## src/rtl/regfile_wb_arbiter.sv

```systemverilog
// Register-file write-port arbiter: writeback stage has priority, long-latency results queue in a FIFO.
// Optional starvation guard enabled by defining WBARB_STARVE_GUARD_EN.
module regfile_wb_arbiter #(
    parameter int DEPTH        = 2,
    parameter int STARVE_LIMIT = 8,
    parameter int XLEN         = 32
) (
    input  logic                     clk,
    input  logic                     reset,
    input  logic                     pipe_we,
    input  logic [4:0]               pipe_rd,
    input  logic [XLEN-1:0]          pipe_wdata,
    input  logic                     lu_valid,
    input  logic [4:0]               lu_rd,
    input  logic [XLEN-1:0]          lu_wdata,
    output logic                     lu_ready,
    output logic                     rf_we,
    output logic [4:0]               rf_waddr,
    output logic [XLEN-1:0]          rf_wdata,
    output logic                     stall_pipe,
    output logic [31:0]              busy,
    output logic [$clog2(DEPTH):0]   pend_cnt
);

    localparam int PW = $clog2(DEPTH);

    if (DEPTH < 2 || (DEPTH & (DEPTH - 1)) != 0) begin : g_bad_depth
        $error("DEPTH must be a power of 2 and >= 2");
    end
    if (STARVE_LIMIT < 1) begin : g_bad_limit
        $error("STARVE_LIMIT must be >= 1");
    end

    logic [4:0]      rd_q   [DEPTH];
    logic [XLEN-1:0] data_q [DEPTH];
    logic [DEPTH-1:0] vld_q;
    logic [DEPTH-1:0] kill_q;
    logic [PW-1:0]   wr_ptr_q;
    logic [PW-1:0]   rd_ptr_q;
    logic [PW:0]     cnt_q;
    logic [PW:0]     cnt_d;

    logic full;
    logic push;
    logic pop;
    logic pipe_grant;
    logic head_grant;

    always_comb begin
        full       = (cnt_q == (PW+1)'(DEPTH));
        lu_ready   = !full;
        push       = lu_valid && !full && (lu_rd != 5'd0);
        pipe_grant = pipe_we && (pipe_rd != 5'd0) && !stall_pipe;
        // A killed head is drained on any cycle the pipe does not own the port.
        pop        = !pipe_grant && vld_q[rd_ptr_q];
        head_grant = pop && !kill_q[rd_ptr_q];
        rf_we      = reset && (pipe_grant || head_grant);
        rf_waddr   = pipe_grant ? pipe_rd    : rd_q[rd_ptr_q];
        rf_wdata   = pipe_grant ? pipe_wdata : data_q[rd_ptr_q];
        cnt_d      = cnt_q + (PW+1)'(push) - (PW+1)'(pop);
        pend_cnt   = cnt_q;
    end

    always_comb begin
        busy = '0;
        for (int i = 0; i < DEPTH; i++) begin
            if (vld_q[i] && !kill_q[i]) begin
                busy[rd_q[i]] = 1'b1;
            end
        end
    end

    always_ff @(posedge clk or negedge reset) begin
        if (!reset) begin
            for (int i = 0; i < DEPTH; i++) begin
                rd_q[i]   <= '0;
                data_q[i] <= '0;
            end
            vld_q    <= '0;
            kill_q   <= '0;
            wr_ptr_q <= '0;
            rd_ptr_q <= '0;
            cnt_q    <= '0;
        end else begin
            // Kill older entries first; a same-cycle push overwrites its slot afterwards and stays live.
            for (int i = 0; i < DEPTH; i++) begin
                if (pipe_grant && vld_q[i] && (rd_q[i] == pipe_rd)) begin
                    kill_q[i] <= 1'b1;
                end
            end
            if (pop) begin
                vld_q[rd_ptr_q] <= 1'b0;
                rd_ptr_q        <= rd_ptr_q + 1'b1;
            end
            if (push) begin
                vld_q[wr_ptr_q]  <= 1'b1;
                kill_q[wr_ptr_q] <= 1'b0;
                rd_q[wr_ptr_q]   <= lu_rd;
                data_q[wr_ptr_q] <= lu_wdata;
                wr_ptr_q         <= wr_ptr_q + 1'b1;
            end
            cnt_q <= cnt_d;
        end
    end

`ifdef WBARB_STARVE_GUARD_EN
    localparam int WW = $clog2(STARVE_LIMIT + 1);

    logic [WW-1:0] wait_q;
    logic          head_live;
    logic          empty;

    always_comb begin
        empty     = (cnt_q == '0);
        head_live = vld_q[rd_ptr_q] && !kill_q[rd_ptr_q];
    end

    assign stall_pipe = (wait_q == WW'(STARVE_LIMIT));

    always_ff @(posedge clk or negedge reset) begin
        if (!reset) begin
            wait_q <= '0;
        end else if (head_grant || empty) begin
            wait_q <= '0;
        end else if (head_live && pipe_grant) begin
            wait_q <= wait_q + 1'b1;
        end
    end
`else
    assign stall_pipe = 1'b0;
`endif

endmodule

```

## config.mk

```make
export PLATFORM = ihp-sg13g2
export DESIGN_NAME = regfile_wb_arbiter
export DESIGN_NICKNAME = d
export VERILOG_FILES = /design/src/rtl/regfile_wb_arbiter.sv
export SDC_FILE = /design/constraint.sdc
export NUM_CORES = 1
export LEC_CHECK = 0
export BUFFER_PORTS_ARGS = -buffer_cell sg13g2_buf_2
export CORE_ASPECT_RATIO = 1.2
export CORE_MARGIN = 20
export CORE_UTILIZATION = 40
export CTS_CLUSTER_SIZE = 5
export DETAILED_ROUTE_END_ITERATION = 10
export GPL_ROUTABILITY_DRIVEN = 0
export SETUP_SLACK_MARGIN = 0.15
export SLEW_MARGIN = 20
export SYNTH_ARGS = -nofsm -noshare
export SYNTH_HDL_FRONTEND = slang
export SYNTH_SLANG_ARGS = --single-unit
export TNS_END_PERCENT = 30
```

## constraint.sdc

```tcl
create_clock -name clk -period 2.6 [get_ports clk]
set_input_delay 0.39 -clock clk [delete_from_list [all_inputs] [get_ports clk]]
set_output_delay 0.39 -clock clk [all_outputs]
set_load 0.03 [all_outputs]
```

==> flow_summary_export.csv, run 1 <==
group,metric,value,unit
placement,io_buffers,150,
clock_network,cts-buffers-inserted,17,
critical_path,slowest_delay,0.27,ns
floorplan,initial_utilization,40.8,%
timing,finalSetupViolCount,0,
clock_network,cts_buffer_depth,2,
clock_network,cts_setup_buffers,0,
route,ant_nets,0,
route,first_pass_iters,4,
grt,grt_start_max_net_pins,17,
outcome,violations,"fanout limit",
floorplan,n_tap_cell,0,
route,vias,4088,
grt,first_global_vias,4384,
timing,rsz0062_at_grt,"false",
floorplan,dieArea,35200,um2
route,via_per_inst,5.84,
synthesis,yosysWarnings,1,
route,wl_per_cell,27.6,um
synthesis,synth_ff_type,"dfrbpq_1",
clock_network,clk_pin_slew,0.03,ns
timing,period_needed,1.90,ns
grt,grt_usage,7.34,%
route,dr.first_iter.drc_count,225,
clock_network,cts.sinks,82,
critical_path,cp_max_fo,8,
synthesis,synth.area.top_cells,"dfrbpq_1 (46%), mux2_1 (16%), a21oi_1 (7.1%), o21ai_1 (4.0%), nor2b_1 (3.8%)",
timing,hold_viol_final,0,
pwr,finalPower,0.00641,W
synthesis,synth_commonest_cells,"dfrbpq_1 (82), mux2_1 (78), a21oi_1 (68)",
clock_network,cts_tree,"done",
cells_and_area,final_net_count,766,
timing,maxSlewHeadroom,84.0,%
synthesis,postSynthCellCount,507,
synthesis,synth_fp_nets,585,
critical_path,crit_chain,"buf_2, or3_1, o21ai_1, buf_8, buf_1, buf_1, a21oi_1, buf_2",
critical_path,cp.required,2.21,ns
floorplan,core-area,21300,um2
worst_hold_path,hold_path_class,"input pin to flip-flop",
synthesis,netlist.area_leader.share,46.1,%
cells_and_area,nFillCells,1239,
grt,antenna_found_initial,0,
synthesis,synth_seq_cells,82,
worst_hold_path,min_path_cells,2,
pwr,power_leakage,733,nW
synthesis,syn-cell-area,8710,um2
critical_path,critPathSlowestCell,"o21ai_1",
critical_path,start_kind,"input pin",
clock_network,htree_levels,4,
synthesis,synth_cell_types,35,
clock_network,holdBufCountCts,0,
synthesis,ys_seq_area_share,46.1,%
grt,overflow,0,
clock_network,post_cts_resized,0,
cells_and_area,layout.area.seq,4020,um2
clock_network,insertion_delay,0.29,ns
route,drc,0,
grt,grt_pass1_wl,29600,um
synthesis,yosysTopAreaCell,"dfrbpq_1",
pwr,p_per_area,594,nW/um2
critical_path,rr_worst_depth,6,
outcome,status,"finished with violations",
timing,tightest_slew,0.400,ns
critical_path,crit_type,"input pin to output port",
cells_and_area,layout-drive-gt1-share,25.7,%
timing,fmax,526,MHz
clock_network,cts_root_buffer,"buf_8",
synthesis,synth.most_common_cell,"dfrbpq_1",
timing,period_share,73.1,%
floorplan,top_level_ports,152,
critical_path,end_kind,"output port",
cells_and_area,area_delta_synth_final,24.0,%
timing,finalSetupTns,0,ns
timing,slew_viol_final,0,
cells_and_area,antenna_cells,0,
critical_path,worst_ep_arrival_time,1.51,ns
pwr,peakVddDrop,13.3,mV
floorplan,die_h,202,um
synthesis,postSynthAreaPerCell,17.2,um2
cells_and_area,fin_util,50.6,%
floorplan,die_width,175,um
timing,drv_fanout,1,
job,max_cap_viol_count,0,
cells_and_area,multi_input_area,4030,um2
floorplan,rows,42,
placement,dp_hpwl,15900,um
route,finalWirelength,19300,um
timing,clock_skew,0.00476,ns
## worst paths after layout
check,startpoint,slack (ns),end
max,pipe_rd[3],0.70,rf_wdata[15]
min,lu_wdata[24],0.30,data_q[24]
max reg2reg,pend_cnt[0],1.03,data_q[55]
min reg2reg,wr_ptr_q,0.30,wr_ptr_q
max in group asynchronous,reset,1.47,rd_q[3]
min in group asynchronous,reset,0.37,data_q[41]
## kinds of logic after synthesis
family | after synthesis | synth area share, %
other cells | 1 | 0.0833
simple gates | 153 | 15.5
mux | 78 | 16.3
compound gates | 116 | 12.4
buf+inv | 64 | 7.48
flops | 82 | 46.1
xor+xnor | 13 | 2.17
## power breakdown
| group | total (W) | internal, W | switching, W |
|---|---|---|---|
| Sequential | 0.00284 | 0.00258 | 0.000262 |
| Combinational | 0.00224 | 0.00106 | 0.00118 |
| Clock | 0.00133 | 0.000935 | 0.000399 |
| Total | 0.00641 | 0.00457 | 0.00184 |
## through the flow
step / instance area [um2] / instances / setup WS [ns] / hold slack [ns]
finish: 10800 / 700 / 0.700 / 0.300
global route: 10800 / 700 / 0.553 / 0.279
CTS: 10800 / 700 / 0.687 / 0.282
detailed placement: 9970 / 669 / 0.705 / 0.293
floorplan: 8710 / 507 / 1.07 / 0.273
global placement: 9970 / 669 / 0.736 / 0.287
## sequential cells by signal, summed over array words and instances, names as in the netlist
register  cells
data_q       64
rd_q         10
kill_q        2
pend_cnt      2
vld_q         2
rd_ptr_q      1
wr_ptr_q      1
## area by class of cell
class / count / share of cell area, %
inverter: 19 / 1.13
tie: 1 / 0.0672
sequential: 82 / 37.2
clock buffer: 17 / 6.94
timing repair buffer: 207 / 16.6
clock inverter: 14 / 0.706
multi-input combinational: 360 / 37.3
## worst max-delay path, delay by kind of cell
family / cells / cell delay [ns]
buffers and inverters: 5 / 0.62
AND/OR/NAND/NOR: 1 / 0.17
AO/OA/AOI/OAI: 2 / 0.33
## placed cells by master (no fill, tap or decap), drive strengths merged, types with 3 or more instances in the layout
master	count
buf	224
dfrbpq	82
mux2	78
a21oi	68
nor2b	40
o21ai	38
nor2	35
nand2	33
inv	33
xor2	9
a22oi	8
and2	7
nand3	6
nand2b	6
nor3	5
nand3b	4
nand4	4
xnor2	4
nor4	4
or2	3
and3	3
or3	3
## layer usage
metal | part of all wire (%) | wire length (um) | GRT usage (%) | vias up
Metal3 | 47 | 8990 | 12.2 | 64
Metal1 | - | - | - | 2164
Metal5 | 0 | 0 | 0 | -
Metal4 | 2.2 | 430 | 0 | 0
Metal2 | 51 | 9870 | 17.7 | 1860
Note: power is estimated with default switching activity, not from simulation.
==> run 2, diff against run 1 <==
==> constraint.sdc (replaced) <==
create_clock -name clk -period 1.91 [get_ports clk]
set_input_delay 0.2865 -clock clk [delete_from_list [all_inputs] [get_ports clk]]
set_output_delay 0.2865 -clock clk [all_outputs]
set_load 0.03 [all_outputs]
==> flow_summary_export.csv, run 2 (same netlist as run 1, synthesis figures left out) <==
group,metric,value,unit
critical_path,rr_worst_depth,5,
timing,finalSetupTns,0,ns
route,drt-metal2-wl,10000,um
route,dr.first_iter.drc_count,215,
outcome,violations,"fanout limit",
clock_network,cts-buffers-inserted,17,
pwr,p_per_area,804,nW/um2
grt,antenna_found_initial,0,
critical_path,crit_type,"flip-flop to output port",
critical_path,rr_endpoint,"data_q[59]",
clock_network,cts_tree,"done",
floorplan,n_tap_cell,0,
cells_and_area,final_common_cell,"buf_2",
route,finalWirelength,19200,um
timing,rsz0062_at_grt,"true",
route,metal3WireLength,8880,um
cells_and_area,antenna_cells,0,
timing,slew_viol_final,0,
placement,dp_hpwl,16000,um
floorplan,top_level_ports,152,
floorplan,die_h,202,um
clock_network,clk_pin_slew,0.03,ns
clock_network,htree_levels,4,
cells_and_area,largest_reg_flops,64,
critical_path,cp_max_fo,5,
timing,tightest_slew,0.284,ns
floorplan,core-area,21300,um2
critical_path,end_kind,"output port",
critical_path,worst_ep_arrival_time,1.40,ns
route,vias,4190,
clock_network,holdBufCountCts,0,
timing,clock_skew,0.00507,ns
job,max_cap_viol_count,0,
pwr,power_leakage,724,nW
critical_path,start_kind,"flip-flop",
timing,period_needed,1.69,ns
grt,grt_start_max_net_pins,17,
critical_path,crit_chain,"nor2b_2, nor2b_2, nor2b_2, buf_2, nand2_1, o21ai_1, buf_2",
route,via_per_inst,5.88,
critical_path,worstSetupStartpoint,"vld_q[1]",
cells_and_area,area_delta_synth_final,27.1,%
critical_path,path_common_cell,"nor2b_2",
floorplan,initial_utilization,40.8,%
cells_and_area,top_regs,"data_q (64), rd_q (10)",
route,first_pass_iters,4,
timing,maxSlewHeadroom,88.7,%
timing,period_share,88.5,%
clock_network,cts_buffer_depth,2,
worst_hold_path,hold_path_class,"input pin to flip-flop",
floorplan,dieArea,35200,um2
timing,hold_viol_final,0,
route,route.metal4.wl,331,um
clock_network,insertion_delay,0.29,ns
grt,first_global_vias,4319,
timing,finalSetupViolCount,0,
cells_and_area,regMostFlops,"data_q",
timing,drv_fanout,1,
grt,grt_usage,7.21,%
critical_path,slowest_delay,0.21,ns
critical_path,critPathSlowestCell,"nor2b_2",
outcome,status,"finished with violations",
critical_path,r2r_setup_slack,0.61,ns
route,ant_nets,0,
grt,grt_pass1_wl,29100,um
floorplan,die_width,175,um
route,wl_per_cell,27.0,um
clock_network,cts.sinks,82,
grt,overflow,0,
timing,fmax,592,MHz
cells_and_area,fin_util,51.9,%
critical_path,timing.rr.start,"pend_cnt[0]",
cells_and_area,most-common-layout-cells,"buf_2 (151), dfrbpq_1 (81), mux2_1 (78)",
critical_path,cp.required,1.62,ns
timing,hold_ws,0.192,ns
cells_and_area,layout-drive-gt1-share,26.9,%
cells_and_area,final_net_count,779,
route,drc,0,
floorplan,rows,42,
critical_path,crit_end,"busy[4]",
clock_network,cts_root_buffer,"buf_8",
placement,io_buffers,150,
pwr,peakVddDrop,12.6,mV
## run 2: how the worst min path moves through the flow
| stage | start | end | depth (start not counted) |
|---|---|---|---|
| 4_1_cts | lu_wdata[28] | data_q[28] | 2 |
| 5_1_grt | lu_wdata[6] | data_q[38] | 2 |
| 3_3_place_gp | wr_ptr_q | wr_ptr_q | 1 |
| 3_5_place_dp | wr_ptr_q | wr_ptr_q | 1 |
| 6_report | lu_wdata[6] | data_q[38] | 2 |
| 2_1_floorplan | wr_ptr_q | wr_ptr_q | 1 |
## run 2: what timing repair did
item	CTS	global route
pin swaps	0	1
endpoints found under the setup margin	1	11
setup buffers	3	1
gates resized for setup	0	2
## run 2: power by group
part	switching [W]	internal (W)	total (W)
clock network	0.000548	0.00127	0.00182
logic	0.00162	0.00158	0.00320
registers	0.000368	0.00351	0.00388
## run 2: worst max-delay path: cells and delay by family (launching register included)
kind            cells  cell delay, ns
compound gates      1            0.06
simple gates        4            0.56
flops               1            0.20
buf+inv             2            0.28
## run 2: stage by stage
stage | power (W) | worst slack, ns | instance area (um2) | instances
2_1_floorplan | 0.00619 | 0.585 | 8710 | 507
3_3_place_gp | 0.00703 | 0.269 | 10200 | 678
3_5_place_dp | 0.00709 | 0.243 | 10200 | 678
4_1_cts | 0.00895 | 0.182 | 11100 | 712
5_1_grt | 0.00933 | 0.132 | 11100 | 713
6_report | 0.00890 | 0.221 | 11100 | 713
## run 2: final cells by class
| cell class | count | area [um2] |
|---|---|---|
| clock buffer | 17 | 749 |
| tie | 1 | 7.26 |
| fill | 1210 | 10300 |
| clock inverter | 14 | 76.2 |
| timing repair buffer | 220 | 2060 |
| inverter | 19 | 122 |
| sequential | 82 | 4020 |
| multi-input combinational | 360 | 4040 |
## run 2: layer usage
| metal | GRT usage (%) | share of wire, % |
|---|---|---|
| Metal2 | 17.4 | 52 |
| Metal3 | 12.0 | 46 |
| Metal4 | 0 | 1.7 |
| Metal5 | 0 | 0 |
==> run 3, diff against run 2 <==
--- a/config.mk
+++ b/config.mk
@@ -8,7 +8,7 @@
 export BUFFER_PORTS_ARGS = -buffer_cell sg13g2_buf_2
 export CORE_ASPECT_RATIO = 1.2
 export CORE_MARGIN = 20
-export CORE_UTILIZATION = 40
+export CORE_UTILIZATION = 31
 export CTS_CLUSTER_SIZE = 5
 export DETAILED_ROUTE_END_ITERATION = 10
 export GPL_ROUTABILITY_DRIVEN = 0
==> flow_summary_export.csv, run 3 (same netlist as run 1, synthesis figures left out) <==
group,metric,value,unit
critical_path,end_kind,"output port",
cells_and_area,top_regs,"data_q (64), rd_q (10)",
clock_network,holdBufCountCts,0,
critical_path,timing.rr.start,"pend_cnt[0]",
pwr,power_leakage,1070,nW
route,dr.first_iter.drc_count,163,
pwr,p_per_area,804,nW/um2
floorplan,top_level_ports,152,
grt,grt_usage,5.98,%
clock_network,cts_tree,"done",
placement,io_buffers,150,
timing,clock_skew,0.00274,ns
floorplan,rows,47,
critical_path,start_kind,"flip-flop",
cells_and_area,final_common_cell,"buf_2",
critical_path,slowest_delay,0.23,ns
placement,post_dp_cell_area,10100,um2
outcome,status,"finished with violations",
cells_and_area,final_cell_area,11000,um2
timing,hold_viol_final,0,
cells_and_area,area_delta_synth_final,26.2,%
route,first_pass_iters,6,
timing,fmax,607,MHz
timing,period_needed,1.65,ns
timing,tightest_slew,0.388,ns
floorplan,die_h,224,um
route,finalWirelength,19200,um
critical_path,crit_family,"simple AND/OR/NAND/NOR gates",
route,ant_nets,0,
timing,period_share,86.2,%
clock_network,cts.sinks,82,
grt,grt_pass1_wl,28900,um
clock_network,cts_root_buffer,"buf_8",
critical_path,crit_chain,"nor2b_1, nor2b_2, nand2b_1, o21ai_1, buf_2",
cells_and_area,largest_reg_flops,64,
floorplan,initial_utilization,32.1,%
cells_and_area,nFillCells,1717,
timing,finalSetupTns,0,ns
timing,finalSetupViolCount,0,
critical_path,cp_max_fo,5,
grt,grt_start_max_net_pins,17,
pwr,peakVddDrop,6.00,mV
cells_and_area,most-common-layout-cells,"buf_2 (158), dfrbpq_1 (81), mux2_1 (78)",
critical_path,worstSetupStartpoint,"vld_q[0]",
critical_path,crit_type,"flip-flop to output port",
clock_network,htree_levels,4,
placement,dp_hpwl,15800,um
job,max_cap_viol_count,0,
floorplan,n_tap_cell,0,
floorplan,dieArea,43200,um2
critical_path,path_buf_inv,1,
clock_network,cts-buffers-inserted,17,
route,via_per_inst,5.53,
clock_network,clk_pin_slew,0.03,ns
grt,antenna_found_initial,0,
clock_network,insertion_delay,0.29,ns
timing,drv_fanout,1,
critical_path,worst_ep_arrival_time,1.36,ns
worst_hold_path,min_from,"lu_rd[2]",
route,vias,3963,
clock_network,cts_buffer_depth,2,
outcome,violations,"fanout limit",
cells_and_area,regMostFlops,"data_q",
timing,maxSlewHeadroom,84.5,%
grt,first_global_vias,4089,
placement,place_ws,0.272,ns
floorplan,core-area,27100,um2
timing,slew_viol_final,0,
worst_hold_path,hold_path_class,"input pin to flip-flop",
cells_and_area,final_net_count,783,
route,drc,0,
cells_and_area,layout-drive-gt1-share,26.8,%
grt,overflow,0,
cells_and_area,antenna_cells,0,
route,wl_per_cell,26.8,um
timing,layout_setup_ws,0.263,ns
critical_path,cp.required,1.62,ns
critical_path,critPathSlowestCell,"dfrbpq_1",
timing,rsz0062_at_grt,"true",
floorplan,die_width,193,um
-- run 3: cell count changes in the layout (fill, tap and decap cells not counted), sizes merged --
| cell | before | now |
|---|---|---|
| buf | 237 | 241 |
-- run 3: timing repair --
action / in CTS / in global routing
pin swaps: 0 / 1
hold endpoints to repair: 0 / 0
gates resized for setup: 1 / 3
setup endpoints to repair: 8 / 27
setup buffers: 0 / 8
-- run 3: layer usage --
metal   part of all wire [%]  wire length, um  vias to the layer above  track usage (%)
Metal5                     0                0                        -                0
Metal4                   2.3              446                        0                0
Metal3                    43             8340                       58             9.47
Metal2                    54            10500                     1696             15.0
Metal1                     -                -                     2209                -
-- run 3: tightest hold or removal path: stages --
cell	delay (ns)
buf_2	0.08
inv_8	0.03
o21ai_1	0.05
-- run 3: power by group --
| part | internal, W | switching [W] |
|---|---|---|
| sequential | 0.00351 | 0.000345 |
| combinational | 0.00155 | 0.00161 |
| clock | 0.00127 | 0.000561 |
| total | 0.00633 | 0.00251 |
-- run 3: cell type report --
class	instances	area, um2	area share (%)
clock inverter	14	76.2	0.693
inverter	19	122	1.11
clock buffer	17	749	6.82
timing repair buffer	224	1980	18.0
sequential	82	4020	36.6
multi-input combinational	360	4030	36.7
tie	1	7.26	0.0660
-- run 3: worst paths after layout --
check	to	slack, ns	cells after the start
worst max-delay path	busy[28]	0.26	5
worst min-delay path	rd_q[7]	0.19	3
worst max register to register	data_q[20]	0.51	6
worst min register to register	wr_ptr_q	0.30	1
max in group asynchronous	data_q[30]	1.12	3
min in group asynchronous	data_q[41]	0.25	1
-- run 3: stage by stage --
stage | power (W) | hold WS (ns) | utilization, % | std cells
5_1_grt | 0.00933 | 0.161 | 40.5 | 717
6_report | 0.00884 | 0.189 | 40.5 | 717
3_5_place_dp | 0.00702 | 0.287 | 37.2 | 678
4_1_cts | 0.00889 | 0.164 | 40.3 | 709
2_1_floorplan | 0.00619 | 0.273 | - | 507
3_3_place_gp | 0.00699 | 0.294 | 37.2 | 678
